The PDK used here is ASAP7 with modified .lib files: the timing, capacitance and power values were changed, while the .lef, .gds and wire RC files are unchanged. All results below are for the modified .lib, and differ from what the original PDK gives.

File: src/rtl/cnn_pkg.sv
// cnn_pkg: shared controller state encoding and expected compute-cycle arithmetic
package cnn_pkg;

    typedef enum logic [2:0] {
        IDLE,
        LOAD,
        WAIT_LD,
        COMPUTE,
        DRAIN,
        STORE,
        WAIT_ST,
        DONE
    } ctrl_state_e;

    function automatic logic [31:0] exp_cycles(input int unsigned n, input int unsigned m,
                                               input int unsigned k, input int unsigned r,
                                               input int unsigned c, input int unsigned tn,
                                               input int unsigned tm);
        return 32'(k * k * ((n + tn - 1) / tn) * ((m + tm - 1) / tm) * r * c);
    endfunction

endpackage

File: src/rtl/cnn_delay_counter.sv
// cnn_delay_counter: loadable down-counter flagging the final cycle of a fixed-length hold
module cnn_delay_counter #(
    parameter int LEN_p = 3
) (
    input  logic clk_i,
    input  logic reset_i,
    input  logic load_i,
    input  logic en_i,
    output logic last_o
);

    localparam int W = $clog2(LEN_p + 1);

    logic [W-1:0] cnt_q, cnt_d;

    // load the hold length on entry, then count down while enabled and stop at zero
    always_comb begin
        cnt_d = load_i ? W'(LEN_p) : (en_i && cnt_q != '0) ? cnt_q - W'(1) : cnt_q;
    end

    // counter register
    always_ff @(posedge clk_i) begin
        if (reset_i) cnt_q <= '0;
        else         cnt_q <= cnt_d;
    end

    assign last_o = en_i && cnt_q == W'(1);

endmodule

File: src/rtl/cnn_layer_ctrl.sv
// cnn_layer_ctrl: sequences load, compute, drain and store for one CNN layer and audits compute length
module cnn_layer_ctrl
    import cnn_pkg::*;
#(
    parameter int N_p     = 4,
    parameter int M_p     = 4,
    parameter int K_p     = 2,
    parameter int R_p     = 16,
    parameter int C_p     = 16,
    parameter int Tn_p    = 2,
    parameter int Tm_p    = 2,
    parameter int DRAIN_p = 3
) (
    input  logic        clk_i,
    input  logic        reset_i,
    input  logic        start_v_i,
    output logic        start_ready_o,
    output logic        load_req_o,
    input  logic        load_done_i,
    output logic        iter_reset_o,
    output logic        busy_o,
    input  logic        iter_done_i,
    output logic        store_req_o,
    input  logic        store_done_i,
    output logic        done_o,
    output logic [31:0] cycles_o,
    output logic        err_o
);

    localparam logic [31:0] EXP = exp_cycles(N_p, M_p, K_p, R_p, C_p, Tn_p, Tm_p);

    ctrl_state_e state_q, state_d;
    logic [31:0] cycles_q, cycles_d, cycles_inc;
    logic        err_q, err_d;
    logic        leave_compute, drain_last;

    assign leave_compute = state_q == COMPUTE && iter_done_i;
    assign cycles_inc    = (cycles_q == '1) ? cycles_q : cycles_q + 32'd1;

    cnn_delay_counter #(.LEN_p(DRAIN_p)) u_drain (
        .clk_i  (clk_i),
        .reset_i(reset_i),
        .load_i (leave_compute),
        .en_i   (state_q == DRAIN),
        .last_o (drain_last)
    );

    // next state, handshake outputs and cycle audit; reset forces the quiescent output set
    always_comb begin
        state_d       = state_q;
        start_ready_o = 1'b0;
        load_req_o    = 1'b0;
        iter_reset_o  = 1'b0;
        busy_o        = 1'b0;
        store_req_o   = 1'b0;
        done_o        = 1'b0;
        cycles_d      = cycles_q;
        err_d         = err_q | (leave_compute && cycles_inc != EXP);
        case (state_q)
            IDLE: begin
                start_ready_o = 1'b1;
                if (start_v_i) state_d = LOAD;
            end
            LOAD: begin
                load_req_o   = 1'b1;
                iter_reset_o = 1'b1;
                cycles_d     = '0;
                state_d      = WAIT_LD;
            end
            WAIT_LD: if (load_done_i) state_d = COMPUTE;
            COMPUTE: begin
                busy_o   = 1'b1;
                cycles_d = cycles_inc;
                if (iter_done_i) state_d = DRAIN;
            end
            DRAIN:   if (drain_last) state_d = STORE;
            STORE: begin
                store_req_o = 1'b1;
                state_d     = WAIT_ST;
            end
            WAIT_ST: if (store_done_i) state_d = DONE;
            DONE: begin
                done_o  = 1'b1;
                state_d = IDLE;
            end
            default: state_d = IDLE;
        endcase
        if (reset_i) begin
            start_ready_o = 1'b0;
            load_req_o    = 1'b0;
            iter_reset_o  = 1'b1;
            busy_o        = 1'b0;
            store_req_o   = 1'b0;
            done_o        = 1'b0;
        end
    end

    // state, cycle counter and sticky error registers
    always_ff @(posedge clk_i) begin
        if (reset_i) begin
            state_q  <= IDLE;
            cycles_q <= '0;
            err_q    <= 1'b0;
        end else begin
            state_q  <= state_d;
            cycles_q <= cycles_d;
            err_q    <= err_d;
        end
    end

    assign cycles_o = reset_i ? '0 : cycles_q;
    assign err_o    = err_q && !reset_i;

endmodule

File: config.mk
export PLATFORM = asap7
export DESIGN_NAME = cnn_layer_ctrl
export DESIGN_NICKNAME = d
export VERILOG_FILES = /design/src/rtl/cnn_pkg.sv /design/src/rtl/cnn_delay_counter.sv /design/src/rtl/cnn_layer_ctrl.sv
export SDC_FILE = /design/constraint.sdc
export NUM_CORES = 1
export LEC_CHECK = 0
export BUFFER_PORTS_ARGS = -buffer_cell BUFx2_ASAP7_75t_R
export CAP_MARGIN = 20
export CORE_ASPECT_RATIO = 0.9
export CORE_MARGIN = 2
export CORE_UTILIZATION = 50
export CORNER = TC
export DETAILED_ROUTE_END_ITERATION = 8
export GPL_TIMING_DRIVEN = 0
export PLACE_DENSITY = 0.73
export SYNTH_ARGS = -nofsm -noshare
export SYNTH_HDL_FRONTEND = slang
export SYNTH_SLANG_ARGS = --single-unit
export TC_NLDM_LIB_FILES = /design/modified/asap7sc7p5t_AO_RVT_TT_nldm_211120.lib /design/modified/asap7sc7p5t_INVBUF_RVT_TT_nldm_220122.lib /design/modified/asap7sc7p5t_OA_RVT_TT_nldm_211120.lib /design/modified/asap7sc7p5t_SIMPLE_RVT_TT_nldm_211120.lib /design/modified/asap7sc7p5t_SEQ_RVT_TT_nldm_220123.lib
File: constraint.sdc
# times in ps, capacitances in fF
create_clock -name clk_i -period 450 [get_ports clk_i]
set_clock_uncertainty 15 [all_clocks]
set_input_delay 0 -clock clk_i [delete_from_list [all_inputs] [get_ports clk_i]]
set_output_delay 0 -clock clk_i [all_outputs]
set_load 0.5 [all_outputs]
File: asap7_excerpts/config.mk
# Some lines of asap7/config.mk
# A value set with ?= is a default, which the design's own settings replace.
export DONT_USE_CELLS          = *x1p*_ASAP7* *xp*_ASAP7*
export DONT_USE_CELLS          += SDF* ICG*
export MIN_ROUTING_LAYER       ?= M2
export MIN_CLK_ROUTING_LAYER   ?= M4
export MAX_ROUTING_LAYER       ?= M7
File: asap7_excerpts/tech.lef
# Some lines of asap7/lef/asap7_tech_1x_201209.lef
LAYER M2
  TYPE ROUTING ;
  DIRECTION HORIZONTAL ;
  WIDTH 0.018 ;
  PITCH 0.045 0.036 ;
END M2
LAYER M3
  TYPE ROUTING ;
  DIRECTION VERTICAL ;
  PITCH 0.036 ;
  WIDTH 0.018 ;
END M3
LAYER M4
  TYPE ROUTING ;
  DIRECTION HORIZONTAL ;
  PITCH 0.048 ;
  WIDTH 0.024 ;
END M4
LAYER M5
  TYPE ROUTING ;
  DIRECTION VERTICAL ;
  PITCH 0.048 ;
  WIDTH 0.024 ;
END M5
LAYER M6
  TYPE ROUTING ;
  DIRECTION HORIZONTAL ;
  PITCH 0.064 ;
  WIDTH 0.032 ;
END M6
LAYER M7
  TYPE ROUTING ;
  DIRECTION VERTICAL ;
  PITCH 0.064 ;
  WIDTH 0.032 ;
  TYPE ROUTING ;
  DIRECTION VERTICAL ;
END M7
# Some lines of asap7/lef/asap7sc7p5t_28_R_1x_220121a.lef
SITE asap7sc7p5t
  CLASS CORE ;
  SIZE 0.054 BY 0.270 ;
END asap7sc7p5t
File: asap7_excerpts/setRC.tcl
# Some lines of asap7/setRC.tcl
# Resistance in kohm and capacitance in fF, per um of wire. Final timing uses extracted values instead.
set_layer_rc -layer M2 -resistance 4.62311E-02 -capacitance 1.84542E-01
set_layer_rc -layer M3 -resistance 3.63251E-02 -capacitance 1.53955E-01
set_layer_rc -layer M4 -resistance 2.03083E-02 -capacitance 1.89434E-01
set_layer_rc -layer M5 -resistance 1.93005E-02 -capacitance 1.71593E-01
set_layer_rc -layer M6 -resistance 1.18619E-02 -capacitance 1.76146E-01
set_layer_rc -layer M7 -resistance 1.25311E-02 -capacitance 1.47030E-01
set_wire_rc -signal -resistance 3.23151E-02 -capacitance 1.73323E-01
set_wire_rc -clock -resistance 5.13971E-02 -capacitance 1.44549E-01
File: asap7_excerpts/modified/cells.lib
/* modified .lib: these are not the original PDK's values */
/* An excerpt, not the whole library; the values are the modified ones that the flow read. It holds,
   for a selection of cell families, the type with the most total area after synthesis. Some cells
   of the worst setup path after layout are included. Some of that path's arcs have their delay
   table, with only the index points near the path's slews and loads. Of an arc's conditions, only
   those that set its delay on the path are kept. Further tables are examples, with their first few
   index points only. Units and nominal conditions, the same in each file, are given once. Other
   cells, attributes and tables are omitted. */
/* /design/modified/asap7sc7p5t_AO_RVT_TT_nldm_211120.lib (modified) */
library (asap7sc7p5t_AO_RVT_TT_nldm_211120) {
  delay_model : table_lookup;
  capacitive_load_unit (1,ff);
  leakage_power_unit : "1pW";
  time_unit : "1ps";
  voltage_unit : "1V";
  input_threshold_pct_fall : 50;
  input_threshold_pct_rise : 50;
  nom_voltage : 0.7;
  output_threshold_pct_fall : 50;
  output_threshold_pct_rise : 50;
  slew_lower_threshold_pct_fall : 10;
  slew_lower_threshold_pct_rise : 10;
  slew_upper_threshold_pct_fall : 90;
  slew_upper_threshold_pct_rise : 90;
  lu_table_template (delay_template_7x7_x1) {
    variable_1 : input_net_transition;
    variable_2 : total_output_net_capacitance;
  }
  power_lut_template (power_template_7x7_x1) {
    variable_1 : input_transition_time;
    variable_2 : total_output_net_capacitance;
  }
  cell (AO21x1_ASAP7_75t_R) {
    area : 0.08748;
    leakage_power () {
      value : 58.2398;
    }
    pin (Y) {
      direction : output;
      function : "(A1 * A2) + (B)";
      max_capacitance : 46.08;
      timing () {
        related_pin : "A1";
        timing_sense : positive_unate;
        timing_type : combinational;
        cell_rise (delay_template_7x7_x1) {
          index_1 ("5, 10");
          index_2 ("0.72, 1.44");
          values ( \
            "16.3236, 19.5276", \
            "17.4083, 20.6107" \
          );
        }
      }
      internal_power () {
        related_pin : "B";
        when : "(!A1 * !A2)";
        rise_power (power_template_7x7_x1) {
          index_1 ("5, 10, 20");
          index_2 ("0.72, 1.44");
          values ( \
            "0.103093, 0.107229", \
            "0.0988502, 0.102752", \
            "0.0946927, 0.0979809" \
          );
        }
      }
    }
    pin (A1) {
      direction : input;
      capacitance : 0.644989;
    }
    pin (A2) {
      direction : input;
      capacitance : 0.661223;
    }
    pin (B) {
      direction : input;
      capacitance : 0.662055;
    }
  }
}
/* /design/modified/asap7sc7p5t_INVBUF_RVT_TT_nldm_220122.lib (modified) */
library (asap7sc7p5t_INVBUF_RVT_TT_nldm_211120) {
  lu_table_template (delay_template_7x7_x1) {
    variable_1 : input_net_transition;
    variable_2 : total_output_net_capacitance;
  }
  cell (BUFx2_ASAP7_75t_R) {
    area : 0.0729;
    leakage_power () {
      value : 94.1339;
    }
    pin (Y) {
      direction : output;
      function : "A";
      max_capacitance : 92.16;
    }
    pin (A) {
      direction : input;
      capacitance : 0.560993;
    }
  }
  cell (BUFx3_ASAP7_75t_R) {
    area : 0.08748;
    pin (Y) {
      direction : output;
      function : "A";
      max_capacitance : 92.16;
      timing () {
        related_pin : "A";
        timing_sense : positive_unate;
        timing_type : combinational;
        cell_fall (delay_template_7x7_x1) {
          index_1 ("10, 20, 40");
          index_2 ("2.88, 5.76, 11.52, 23.04");
          values ( \
            "15.6305, 18.4859, 23.5571, 33.2071", \
            "18.4197, 21.2593, 26.2018, 35.843", \
            "23.2238, 26.1576, 31.2476, 40.7979" \
          );
        }
      }
    }
    pin (A) {
      direction : input;
      capacitance : 0.661069;
    }
  }
  cell (INVx1_ASAP7_75t_R) {
    area : 0.04374;
    leakage_power () {
      value : 31.7185;
    }
    pin (Y) {
      direction : output;
      function : "!A";
      max_capacitance : 46.08;
      timing () {
        related_pin : "A";
        timing_sense : negative_unate;
        timing_type : combinational;
        cell_rise (delay_template_7x7_x1) {
          index_1 ("5, 10");
          index_2 ("0.72, 1.44, 2.88");
          values ( \
            "5.80201, 8.26665, 13.0834", \
            "7.30746, 9.75736, 14.5428" \
          );
        }
      }
    }
    pin (A) {
      direction : input;
      capacitance : 0.68812;
    }
  }
}
/* /design/modified/asap7sc7p5t_OA_RVT_TT_nldm_211120.lib (modified) */
library (asap7sc7p5t_OA_RVT_TT_nldm_211120) {
  lu_table_template (delay_template_7x7_x1) {
    variable_1 : input_net_transition;
    variable_2 : total_output_net_capacitance;
  }
  cell (OA21x2_ASAP7_75t_R) {
    area : 0.10206;
    leakage_power () {
      value : 104.915;
    }
    pin (Y) {
      direction : output;
      function : "(A1 * B) + (A2 * B)";
      max_capacitance : 92.16;
    }
    pin (A1) {
      direction : input;
      capacitance : 0.538043;
    }
    pin (A2) {
      direction : input;
      capacitance : 0.567344;
    }
    pin (B) {
      direction : input;
      capacitance : 0.555474;
    }
  }
  cell (OAI22x1_ASAP7_75t_R) {
    area : 0.1458;
    pin (Y) {
      direction : output;
      function : "(!A1 * !A2) + (!B1 * !B2)";
      max_capacitance : 46.08;
      timing () {
        related_pin : "B1";
        timing_sense : negative_unate;
        timing_type : combinational;
        when : "(A1 * A2 * !B2)";
        cell_rise (delay_template_7x7_x1) {
          index_1 ("10, 20, 40");
          index_2 ("0.72, 1.44");
          values ( \
            "15.3873, 18.6311", \
            "18.3216, 21.6405", \
            "22.8825, 26.8081" \
          );
        }
      }
    }
    pin (A1) {
      direction : input;
      capacitance : 1.03816;
    }
    pin (A2) {
      direction : input;
      capacitance : 1.17195;
    }
    pin (B1) {
      direction : input;
      capacitance : 0.949386;
    }
    pin (B2) {
      direction : input;
      capacitance : 1.08814;
    }
  }
}
/* /design/modified/asap7sc7p5t_SIMPLE_RVT_TT_nldm_211120.lib (modified) */
library (asap7sc7p5t_SIMPLE_RVT_TT_nldm_211120) {
  lu_table_template (delay_template_7x7_x1) {
    variable_1 : input_net_transition;
    variable_2 : total_output_net_capacitance;
  }
  power_lut_template (power_template_7x7_x1) {
    variable_1 : input_transition_time;
    variable_2 : total_output_net_capacitance;
  }
  cell (AND3x1_ASAP7_75t_R) {
    area : 0.08748;
    leakage_power () {
      value : 76.5776;
    }
    pin (Y) {
      direction : output;
      function : "(A * B * C)";
      max_capacitance : 46.08;
      timing () {
        related_pin : "A";
        timing_sense : positive_unate;
        timing_type : combinational;
        cell_rise (delay_template_7x7_x1) {
          index_1 ("5, 10, 20");
          index_2 ("0.72, 1.44");
          values ( \
            "15.1132, 17.7231", \
            "16.0073, 18.6498", \
            "17.9849, 20.5514" \
          );
        }
      }
    }
    pin (A) {
      direction : input;
      capacitance : 0.636935;
    }
    pin (B) {
      direction : input;
      capacitance : 0.597256;
    }
    pin (C) {
      direction : input;
      capacitance : 0.596473;
    }
  }
  cell (NAND2x1_ASAP7_75t_R) {
    area : 0.08748;
    leakage_power () {
      value : 41.056;
    }
    pin (Y) {
      direction : output;
      function : "(!A) + (!B)";
      max_capacitance : 46.08;
      timing () {
        related_pin : "A";
        timing_sense : negative_unate;
        timing_type : combinational;
        cell_rise (delay_template_7x7_x1) {
          index_1 ("5, 10, 20");
          index_2 ("0.72, 1.44, 2.88");
          values ( \
            "7.99037, 10.2728, 14.7246", \
            "9.31123, 11.6686, 16.1055", \
            "12.128, 14.441, 18.9328" \
          );
        }
      }
    }
    pin (A) {
      direction : input;
      capacitance : 1.29714;
    }
    pin (B) {
      direction : input;
      capacitance : 1.29733;
    }
  }
  cell (NOR2x1_ASAP7_75t_R) {
    area : 0.08748;
    leakage_power () {
      value : 33.6457;
    }
    pin (Y) {
      direction : output;
      function : "(!A * !B)";
      max_capacitance : 46.08;
      timing () {
        related_pin : "A";
        timing_sense : negative_unate;
        timing_type : combinational;
        cell_rise (delay_template_7x7_x1) {
          index_1 ("5, 10, 20");
          index_2 ("0.72, 1.44");
          values ( \
            "8.45149, 11.0064", \
            "9.82071, 12.3957", \
            "11.9946, 14.86" \
          );
        }
      }
      internal_power () {
        related_pin : "B";
        rise_power (power_template_7x7_x1) {
          index_1 ("5, 10, 20");
          index_2 ("0.72, 1.44, 2.88");
          values ( \
            "0.278259, 0.283712, 0.287631", \
            "0.269437, 0.277828, 0.280156", \
            "0.26338, 0.267851, 0.272819" \
          );
        }
      }
    }
    pin (A) {
      direction : input;
      capacitance : 1.16158;
    }
    pin (B) {
      direction : input;
      capacitance : 1.17993;
    }
  }
  cell (OR3x1_ASAP7_75t_R) {
    area : 0.08748;
    leakage_power () {
      value : 38.5267;
    }
    pin (Y) {
      direction : output;
      function : "(A) + (B) + (C)";
      max_capacitance : 46.08;
      timing () {
        related_pin : "B";
        timing_sense : positive_unate;
        timing_type : combinational;
        cell_fall (delay_template_7x7_x1) {
          index_1 ("20, 40");
          index_2 ("2.88, 5.76");
          values ( \
            "39.273, 49.2586", \
            "43.7085, 53.7267" \
          );
        }
      }
    }
    pin (A) {
      direction : input;
      capacitance : 0.804452;
    }
    pin (B) {
      direction : input;
      capacitance : 0.752164;
    }
    pin (C) {
      direction : input;
      capacitance : 0.752553;
    }
  }
  cell (OR4x1_ASAP7_75t_R) {
    area : 0.10206;
    pin (Y) {
      direction : output;
      function : "(A) + (B) + (C) + (D)";
      max_capacitance : 46.08;
      timing () {
        related_pin : "A";
        timing_sense : positive_unate;
        timing_type : combinational;
        cell_fall (delay_template_7x7_x1) {
          index_1 ("20, 40");
          index_2 ("1.44, 2.88, 5.76");
          values ( \
            "37.7847, 44.1716, 54.8862", \
            "43.3173, 49.6542, 60.3773" \
          );
        }
      }
    }
    pin (A) {
      direction : input;
      capacitance : 0.810798;
    }
    pin (B) {
      direction : input;
      capacitance : 0.750523;
    }
    pin (C) {
      direction : input;
      capacitance : 0.744977;
    }
    pin (D) {
      direction : input;
      capacitance : 0.771436;
    }
  }
  cell (OR5x1_ASAP7_75t_R) {
    area : 0.11664;
    pin (Y) {
      direction : output;
      function : "(A) + (B) + (C) + (D) + (E)";
      max_capacitance : 46.08;
      timing () {
        related_pin : "B";
        timing_sense : positive_unate;
        timing_type : combinational;
        cell_fall (delay_template_7x7_x1) {
          index_1 ("20, 40, 80");
          index_2 ("0.72, 1.44");
          values ( \
            "42.1633, 46.5746", \
            "46.4206, 50.7705", \
            "53.9175, 58.4564" \
          );
        }
      }
    }
    pin (A) {
      direction : input;
      capacitance : 0.702659;
    }
    pin (B) {
      direction : input;
      capacitance : 0.638747;
    }
    pin (C) {
      direction : input;
      capacitance : 0.636488;
    }
    pin (D) {
      direction : input;
      capacitance : 0.637345;
    }
    pin (E) {
      direction : input;
      capacitance : 0.688084;
    }
  }
  cell (XNOR2x2_ASAP7_75t_R) {
    area : 0.16038;
    leakage_power () {
      value : 92.2494;
    }
    pin (Y) {
      direction : output;
      function : "(A * B) + (!A * !B)";
      max_capacitance : 92.16;
      timing () {
        related_pin : "A";
        timing_sense : positive_unate;
        timing_type : combinational;
        when : "B";
        cell_rise (delay_template_7x7_x1) {
          index_1 ("5, 10, 20");
          index_2 ("1.44, 2.88");
          values ( \
            "16.5346, 19.3251", \
            "17.4064, 20.1965", \
            "19.1039, 21.8848" \
          );
        }
      }
    }
    pin (A) {
      direction : input;
      capacitance : 0.914296;
    }
    pin (B) {
      direction : input;
      capacitance : 0.883927;
    }
  }
}
/* /design/modified/asap7sc7p5t_SEQ_RVT_TT_nldm_220123.lib (modified) */
library (asap7sc7p5t_SEQ_RVT_TT_nldm_220123) {
  lu_table_template (delay_template_7x7) {
    variable_1 : input_net_transition;
    variable_2 : total_output_net_capacitance;
  }
  power_lut_template (passive_power_template_7x1) {
    variable_1 : input_transition_time;
  }
  cell (DFFHQNx1_ASAP7_75t_R) {
    area : 0.2916;
    leakage_power () {
      value : 101.084;
    }
    pin (QN) {
      direction : output;
      function : "IQN";
      max_capacitance : 46.08;
      timing () {
        related_pin : "CLK";
        timing_sense : non_unate;
        timing_type : rising_edge;
        cell_fall (delay_template_7x7) {
          index_1 ("20, 40");
          index_2 ("1.44, 2.88, 5.76");
          values ( \
            "47.8499, 55.0007, 65.6903", \
            "52.6913, 59.8406, 70.532" \
          );
        }
      }
    }
    pin (CLK) {
      direction : input;
      capacitance : 0.417768;
      internal_power () {
        when : "(!D * !QN)";
        fall_power (passive_power_template_7x1) {
          index_1 ("5, 10, 20");
          values ( \
            "0.614006, 0.610333, 0.604021" \
          );
        }
      }
    }
    pin (D) {
      direction : input;
      capacitance : 0.491763;
    }
    ff (IQN,IQNN) {
      clocked_on : "CLK";
      next_state : "!D";
    }
  }
}
(results with the modified .lib)
# Word-level counts from Yosys, hierarchy flattened
# Cells that the tools add are included.
# Widths: inputs -> output; s select.
[totals]
register_bits = 38
inputBits = 6
out_inout_bits = 39
wordCells = 55
[op_classes]
add_sub_neg = 2
eq_ne = 15
mux = 22
bitwise_logic = 1
reduce_logical = 11
[op_table]
columns = ["op", "n"]
rows = [
  ["$mux 32", 2],
  ["$pmux 32 s2", 1],
  ["$add 32x1->32 const B", 1],
  ["$eq 32x32->1 const B", 1],
  ["$ne 32x13->1 const B", 1],
  ["$pmux 3 s8", 1],
  ["$mux 3", 5],
  ["$eq 3x3->1 const B", 4],
  ["$mux 1", 11],
  ["$ne 2x2->1 const B", 5],
  ["$eq 3x2->1 const B", 2],
  ["$reduce_bool 2->1", 3],
  ["$logic_and 1x1->1", 5],
  ["$reduce_and 5->1", 1],
  ["$mux 2", 2],
  ["$eq 3x1->1 const B", 1],
  ["$logic_not 3->1", 1],
  ["$eq 2x1->1 const B", 1],
  ["$sub 2x1->2 const B", 1],
  ["$logic_not 1->1", 1],
  ["$or 1x1->1", 1],
]

# Longest topological paths before layout
[depth]
depth_word = 5
depth_mapped = 9
ltp_nobuf = 6

# Hierarchy
# Synthesis repeated with hierarchy kept, for this count alone.
[unflattened]
cells_unflattened = 328
area_unflattened_um2 = 38.141
[modules_own_cells]
columns = ["module", "n_inst", "cells_each", "area_each_um2", "seq_area_each_um2"]
rows = [
  ["cnn_layer_ctrl", 1, 317, 36.800, 10.498],
  ["cnn_delay_counter", 1, 11, 1.341, 0.583],
]

# Worst setup path before layout
# OpenSTA, ideal clock, no wires.
[synth_path]
path_kind = "register -> register"
start = "register cycles_q[4]"
end = "register cycles_q[12]"
setup_ps = 17.2
arrival_ps = 322.7
required_time_ps = 417.8
slack_ps = 95.1
path_stages_with_launch = 10
n_path_buf = 3
synth_period_minus_slack_ps = 354.9
path_cell_list = "DFFHQNx1 > OR5x1 > BUFx3 > OR4x1 > BUFx3 > OR3x1 > OR3x1 > BUFx3 > OA21x2 > OAI22x1"
[synth_via]
elab_chain_cells = 3
word_cells_on_any_way = 4
cone_classes = "add/sub: 1; eq/ne: 1; mux: 2"
[synth_rtl]
columns = ["item", "line_no", "rtl"]
rows = [
  ["start, declared", "cnn_layer_ctrl.sv:33", "logic [31:0] cycles_q, cycles_d, cycles_inc;"],
  ["start signal, assigned", "cnn_layer_ctrl.sv:106", "cycles_q <= cycles_d;"],
  ["$add 32x1->32 / $eq 32x32->1 (equally long branches)", "cnn_layer_ctrl.sv:38", "assign cycles_inc = (cycles_q == '1) ? cycles_q : cycles_q + 32'd1;"],
  ["$mux 32 (*)", "cnn_layer_ctrl.sv:38", ""],
  ["$pmux 32 s2 (*)", "cnn_layer_ctrl.sv:59", "case (state_q)"],
]
# Mark *: on every way between the ends. The rest lies on a longest branch, timed or not.
# A chain may end at the register's enable or synchronous reset.

# Final worst setup path
# Ends and elaborated chain as after synthesis.

# Use of the excerpt's cells after synthesis
[synth_cell_usage]
columns = ["lib_cell", "n", "total_area_um2"]
rows = [
  ["DFFHQNx1", 38, 11.081],
  ["NOR2x1", 43, 3.762],
  ["AO21x1", 36, 3.149],
  ["OA21x2", 19, 1.939],
  ["OR3x1", 20, 1.750],
  ["BUFx2", 23, 1.677],
  ["INVx1", 34, 1.487],
  ["OR4x1", 13, 1.327],
  ["OAI22x1", 9, 1.312],
  ["XNOR2x2", 6, 0.962],
  ["AND3x1", 9, 0.787],
  ["OR5x1", 6, 0.700],
  ["BUFx3", 5, 0.437],
  ["NAND2x1", 4, 0.350],
  ["other types (16)", 69, 8.733],
  ["total", 334, 39.453],
]

# Slew, load and delay along the final worst setup path
# With extracted wires. A load is pins plus wire; the timer also models wire resistance, so a delay can differ from the table's value at that load.
[layout_launch]
path_kind = "register -> register"
launch_clock_arrival_ps = 40.5
[layout_path_arcs]
columns = ["lib_cell", "arc", "edge_in_out", "wire_delay_in_ps", "input_transition_ps", "fanout", "load_cap_fF", "arc_delay_ps", "t_out_ps"]
rows = [
  ["DFFHQNx1", "CLK to QN", "rise to fall", 0.0, 26.8, 5, 5.55, 66.2, 106.7],
  ["OR5x1", "B to Y", "fall to fall", 0.7, 46.3, 1, 0.77, 47.9, 155.2],
  ["BUFx3", "A to Y", "fall to fall", 0.1, 16.0, 7, 9.04, 22.3, 177.6],
  ["OR4x1", "A to Y", "fall to fall", 1.4, 20.8, 3, 3.02, 44.7, 223.6],
  ["BUFx3", "A to Y", "fall to fall", 0.3, 29.7, 10, 9.18, 25.8, 249.7],
  ["OR3x1", "B to Y", "fall to fall", 1.2, 21.2, 5, 4.49, 44.9, 295.8],
  ["OR3x1", "C to Y", "fall to fall", 0.2, 37.6, 1, 0.79, 33.7, 329.8],
  ["BUFx3", "A to Y", "fall to fall", 0.1, 12.7, 9, 10.37, 21.4, 351.3],
  ["OA21x2", "B to Y", "fall to fall", 2.8, 25.2, 1, 1.00, 26.2, 380.2],
  ["OAI22x1", "B1 to Y", "fall to rise", 0.1, 11.5, 1, 0.56, 15.1, 395.3],
]
[layout_path_end]
arrival_ps = 395.4
required_time_ps = 463.4
slack_ps = 68.0

(results with the modified .lib)
==> summary.md <==
| Metric | Value |
|---|---|
| PostCTS Resize Cnt | `0` |
| Worst Setup EP | `cycles_q[12]` |
| M4 wire length | `88 um` |
| FMAX | `2620 MHz` |
| Pwr dens | `5200 mW/mm2` |
| Die Span X | `13.4 um` |
| IO Count | `45` |
| Crit path DAT | `395 ps` |
| Synth async-reset ratio | `0%` |
| M2 Routed Length | `between 300 and 400 um` |
| Avg WL per Cell | `2.02 um` |
| GPL Wtd Cong | `0.577` |
| Status | `complete, no violations` |
| Total power | `237 uW` |
| Setup TNS Final | `0 ps` |
| Die Height | `about 12 um` |
| Synth cell types | `30` |
| Final #Nets | `between 300 and 400` |
| WL M3 | `438 um` |
| First-pass GRT wire length | `1460 um` |
| RR Startpoint | `cycles_q[4]` |
| Synth Warn # | `1` |
| Mapped Cells | `334` |
| CP endpoint kind | `flip-flop` |
| Synth Register Bits | `38` |
| Area contributors post-synth | `DFFHQNx1 (28%), NOR2x1 (9.5%), AO21x1 (8.0%)` |
| Number of global-route vias before repair | `between 2000 and 3000` |
| RSZ-0062 raised after global routing | `no` |
| Full die area | `166 um2` |
| Rel. slew slack | `between 70% and 80%` |
| Layout area overhead | `15.8%` |
| Router iterations before antenna repair | `4` |
| Dpl ws | `75.0 ps` |
| Sequential fraction of the synthesis area | `28.1%` |
| Synthesized cell area | `39.5 um2` |
| Most frequent cell after synthesis | `NOR2x1` |
| Commonest cells in the netlist | `NOR2x1 (43), DFFHQNx1 (38), AO21x1 (36)` |
| H-tree depth | `2` |
| Final worst setup slack | `68.0 ps` |
| Yosys top cell by area | `DFFHQNx1` |
| Pin count of the biggest net entering global routing | `13` |
| CTS root buffer | `BUFx2` |
| Critical path fanouts, max | `10` |
| Detailed placement HPWL | `between 600 and 700 um` |
| Sink Count | `38` |
| Iter 0 DRT Violations | `110` |
| Reg-to-Reg End | `cycles_q[12]` |
| Min-delay worst type | `in -> reg` |
| Via count | `around 3300` |
| Fin crit share | `84.9%` |
| Clock Latency Late Sink | `42 ps` |
| Initial core utilization | `a little over half` |
| Minimum clock period | `382 ps` |
| Synth Flop Type | `DFFHQNx1` |
| Peak supply drop | `roughly 1.5 mV` |
| Ant diodes | `0` |
| GR Util All Layers | `6.71%` |
| CP Launch Type | `flip-flop` |
| Max-slew violation count | `0` |
| GR Overflow Total | `0` |
| Port bufs | `between 40 and 50` |
| DRC Markers | `0` |
| CTS Buffer Depth | `2` |
| Pleak | `0.0237 uW` |
| Antenna-violating nets left | `0` |
| Syn Area/Cell | `0.118 um2` |
| CP required | `463 ps` |
| Row count | `30` |
| # setup viols final | `0` |
| Drt total wl | `917 um` |
| Syn_nets | `340` |
| Fin. Hold Viols | `0` |
| Share of layout cells above drive strength 1 | `32.6%` |
| Clock transition at path regs | `29 ps` |
| Reg2reg path depth | `9` |
| Post-CTS Setup Inserts | `0` |
| R2R setup slack | `approximately 68 ps` |
| Slew @ Worst Pin | `83.2 ps` |
| Core ar. | `approximately 75 um2` |
| Max_cap viols | `0` |
| CTS Buf Count | `5` |
| Kind of critical path | `reg -> reg` |
| Via density per instance | `7.24` |
| CTS tree | `done` |
| CP Launch Point | `cycles_q[4]` |
| Synth top area share | `between 20% and 30%` |
==> kinds of logic after synthesis <==
kind of cell / after synthesis / synth area share (%)
and+or+nand+nor: 115 / 27.9
DFF: 38 / 28.1
xor gates and xnor gates: 6 / 2.44
AOI/OAI and AO/OA: 112 / 32.1
buffers and inverters: 63 / 9.50
==> flip-flops by register name (all words and copies together), names as in the netlist <==
| register | flops |
|---|---|
| cycles_q | 32 |
| state_q | 3 |
| u_drain.cnt_q | 2 |
| err_q | 1 |
==> layout make-up <==
cell class                      instances  area, um2
Clock buffer                            7      0.685
Clock inverter                          1     0.0729
Fill cell                             412       29.6
Multi-Input combinational cell        233       24.6
Sequential cell                        38       11.1
Inverter                               34       1.49
Timing Repair Buffer                   51       3.72
Buffer                                 29       2.26
Tap cell                               60       1.75
==> per-stage QoR <==
step                      util (%)  cells  hold slack, ps  area (um2)
final                         60.7    453            2.30        45.7
after global routing          60.7    453            1.08        45.7
after CTS                     60.7    453            2.36        45.7
after detailed placement      58.9    437            12.7        44.3
after global placement        58.9    437            12.5        44.3
after floorplan                  -    334           -7.61        39.5
==> layer usage <==
metal,vias to the layer above,global-route usage (%),part of all wire (%)
M5,0,1.15,2.0
M1,1300,-,-
M4,29,2.23,9.6
M6,0,0,0
M3,195,13.5,48
M2,1754,15.5,40
M7,-,0,0
==> repair_timing <==
item,4_1_cts,5_1_grt
endpoints found under the hold margin,8,0
endpoints found under the setup margin,0,0
hold buffers,8,0
==> where the power goes <==
group | switching (uW) | internal [uW]
registers | 1.64 | 110
clock network | 34.0 | 37.1
logic | 29.8 | 24.5
==> how the worst min path moves through the flow <==
stage	startpoint	end	slack, ps	cells past startpoint
final	reset_i	cycles_q[25]	2	5
after global routing	start_v_i	state_q[0]	1	6
after CTS	start_v_i	state_q[0]	2	6
after detailed placement	iter_done_i	u_drain.cnt_q[1]	13	2
after global placement	iter_done_i	u_drain.cnt_q[1]	13	2
after floorplan	iter_done_i	u_drain.cnt_q[1]	-8	1
==> layout by cell type (no fill, tap or decap), drive strengths merged, types with 5 or more instances in the layout <==
cell type	count
INV	35
OAI21	12
AO21	36
AOI21	10
NOR3	6
OA21	19
DFFHQN	38
AND3	9
OR5	7
AO22	11
OR3	20
OAI22	9
OR2	5
XNOR2	6
OR4	13
NOR2	43
AO32	5
BUF	87
==> worst max-delay path, cell delays in order (launching register included) <==
cell	delay, ps
DFFHQNx1	66
OR5x1	48
BUFx3	22
OR4x1	45
BUFx3	26
OR3x1	45
OR3x1	34
BUFx3	21
OA21x2	26
OAI22x1	15
Note: power is estimated with default switching activity, not from simulation.
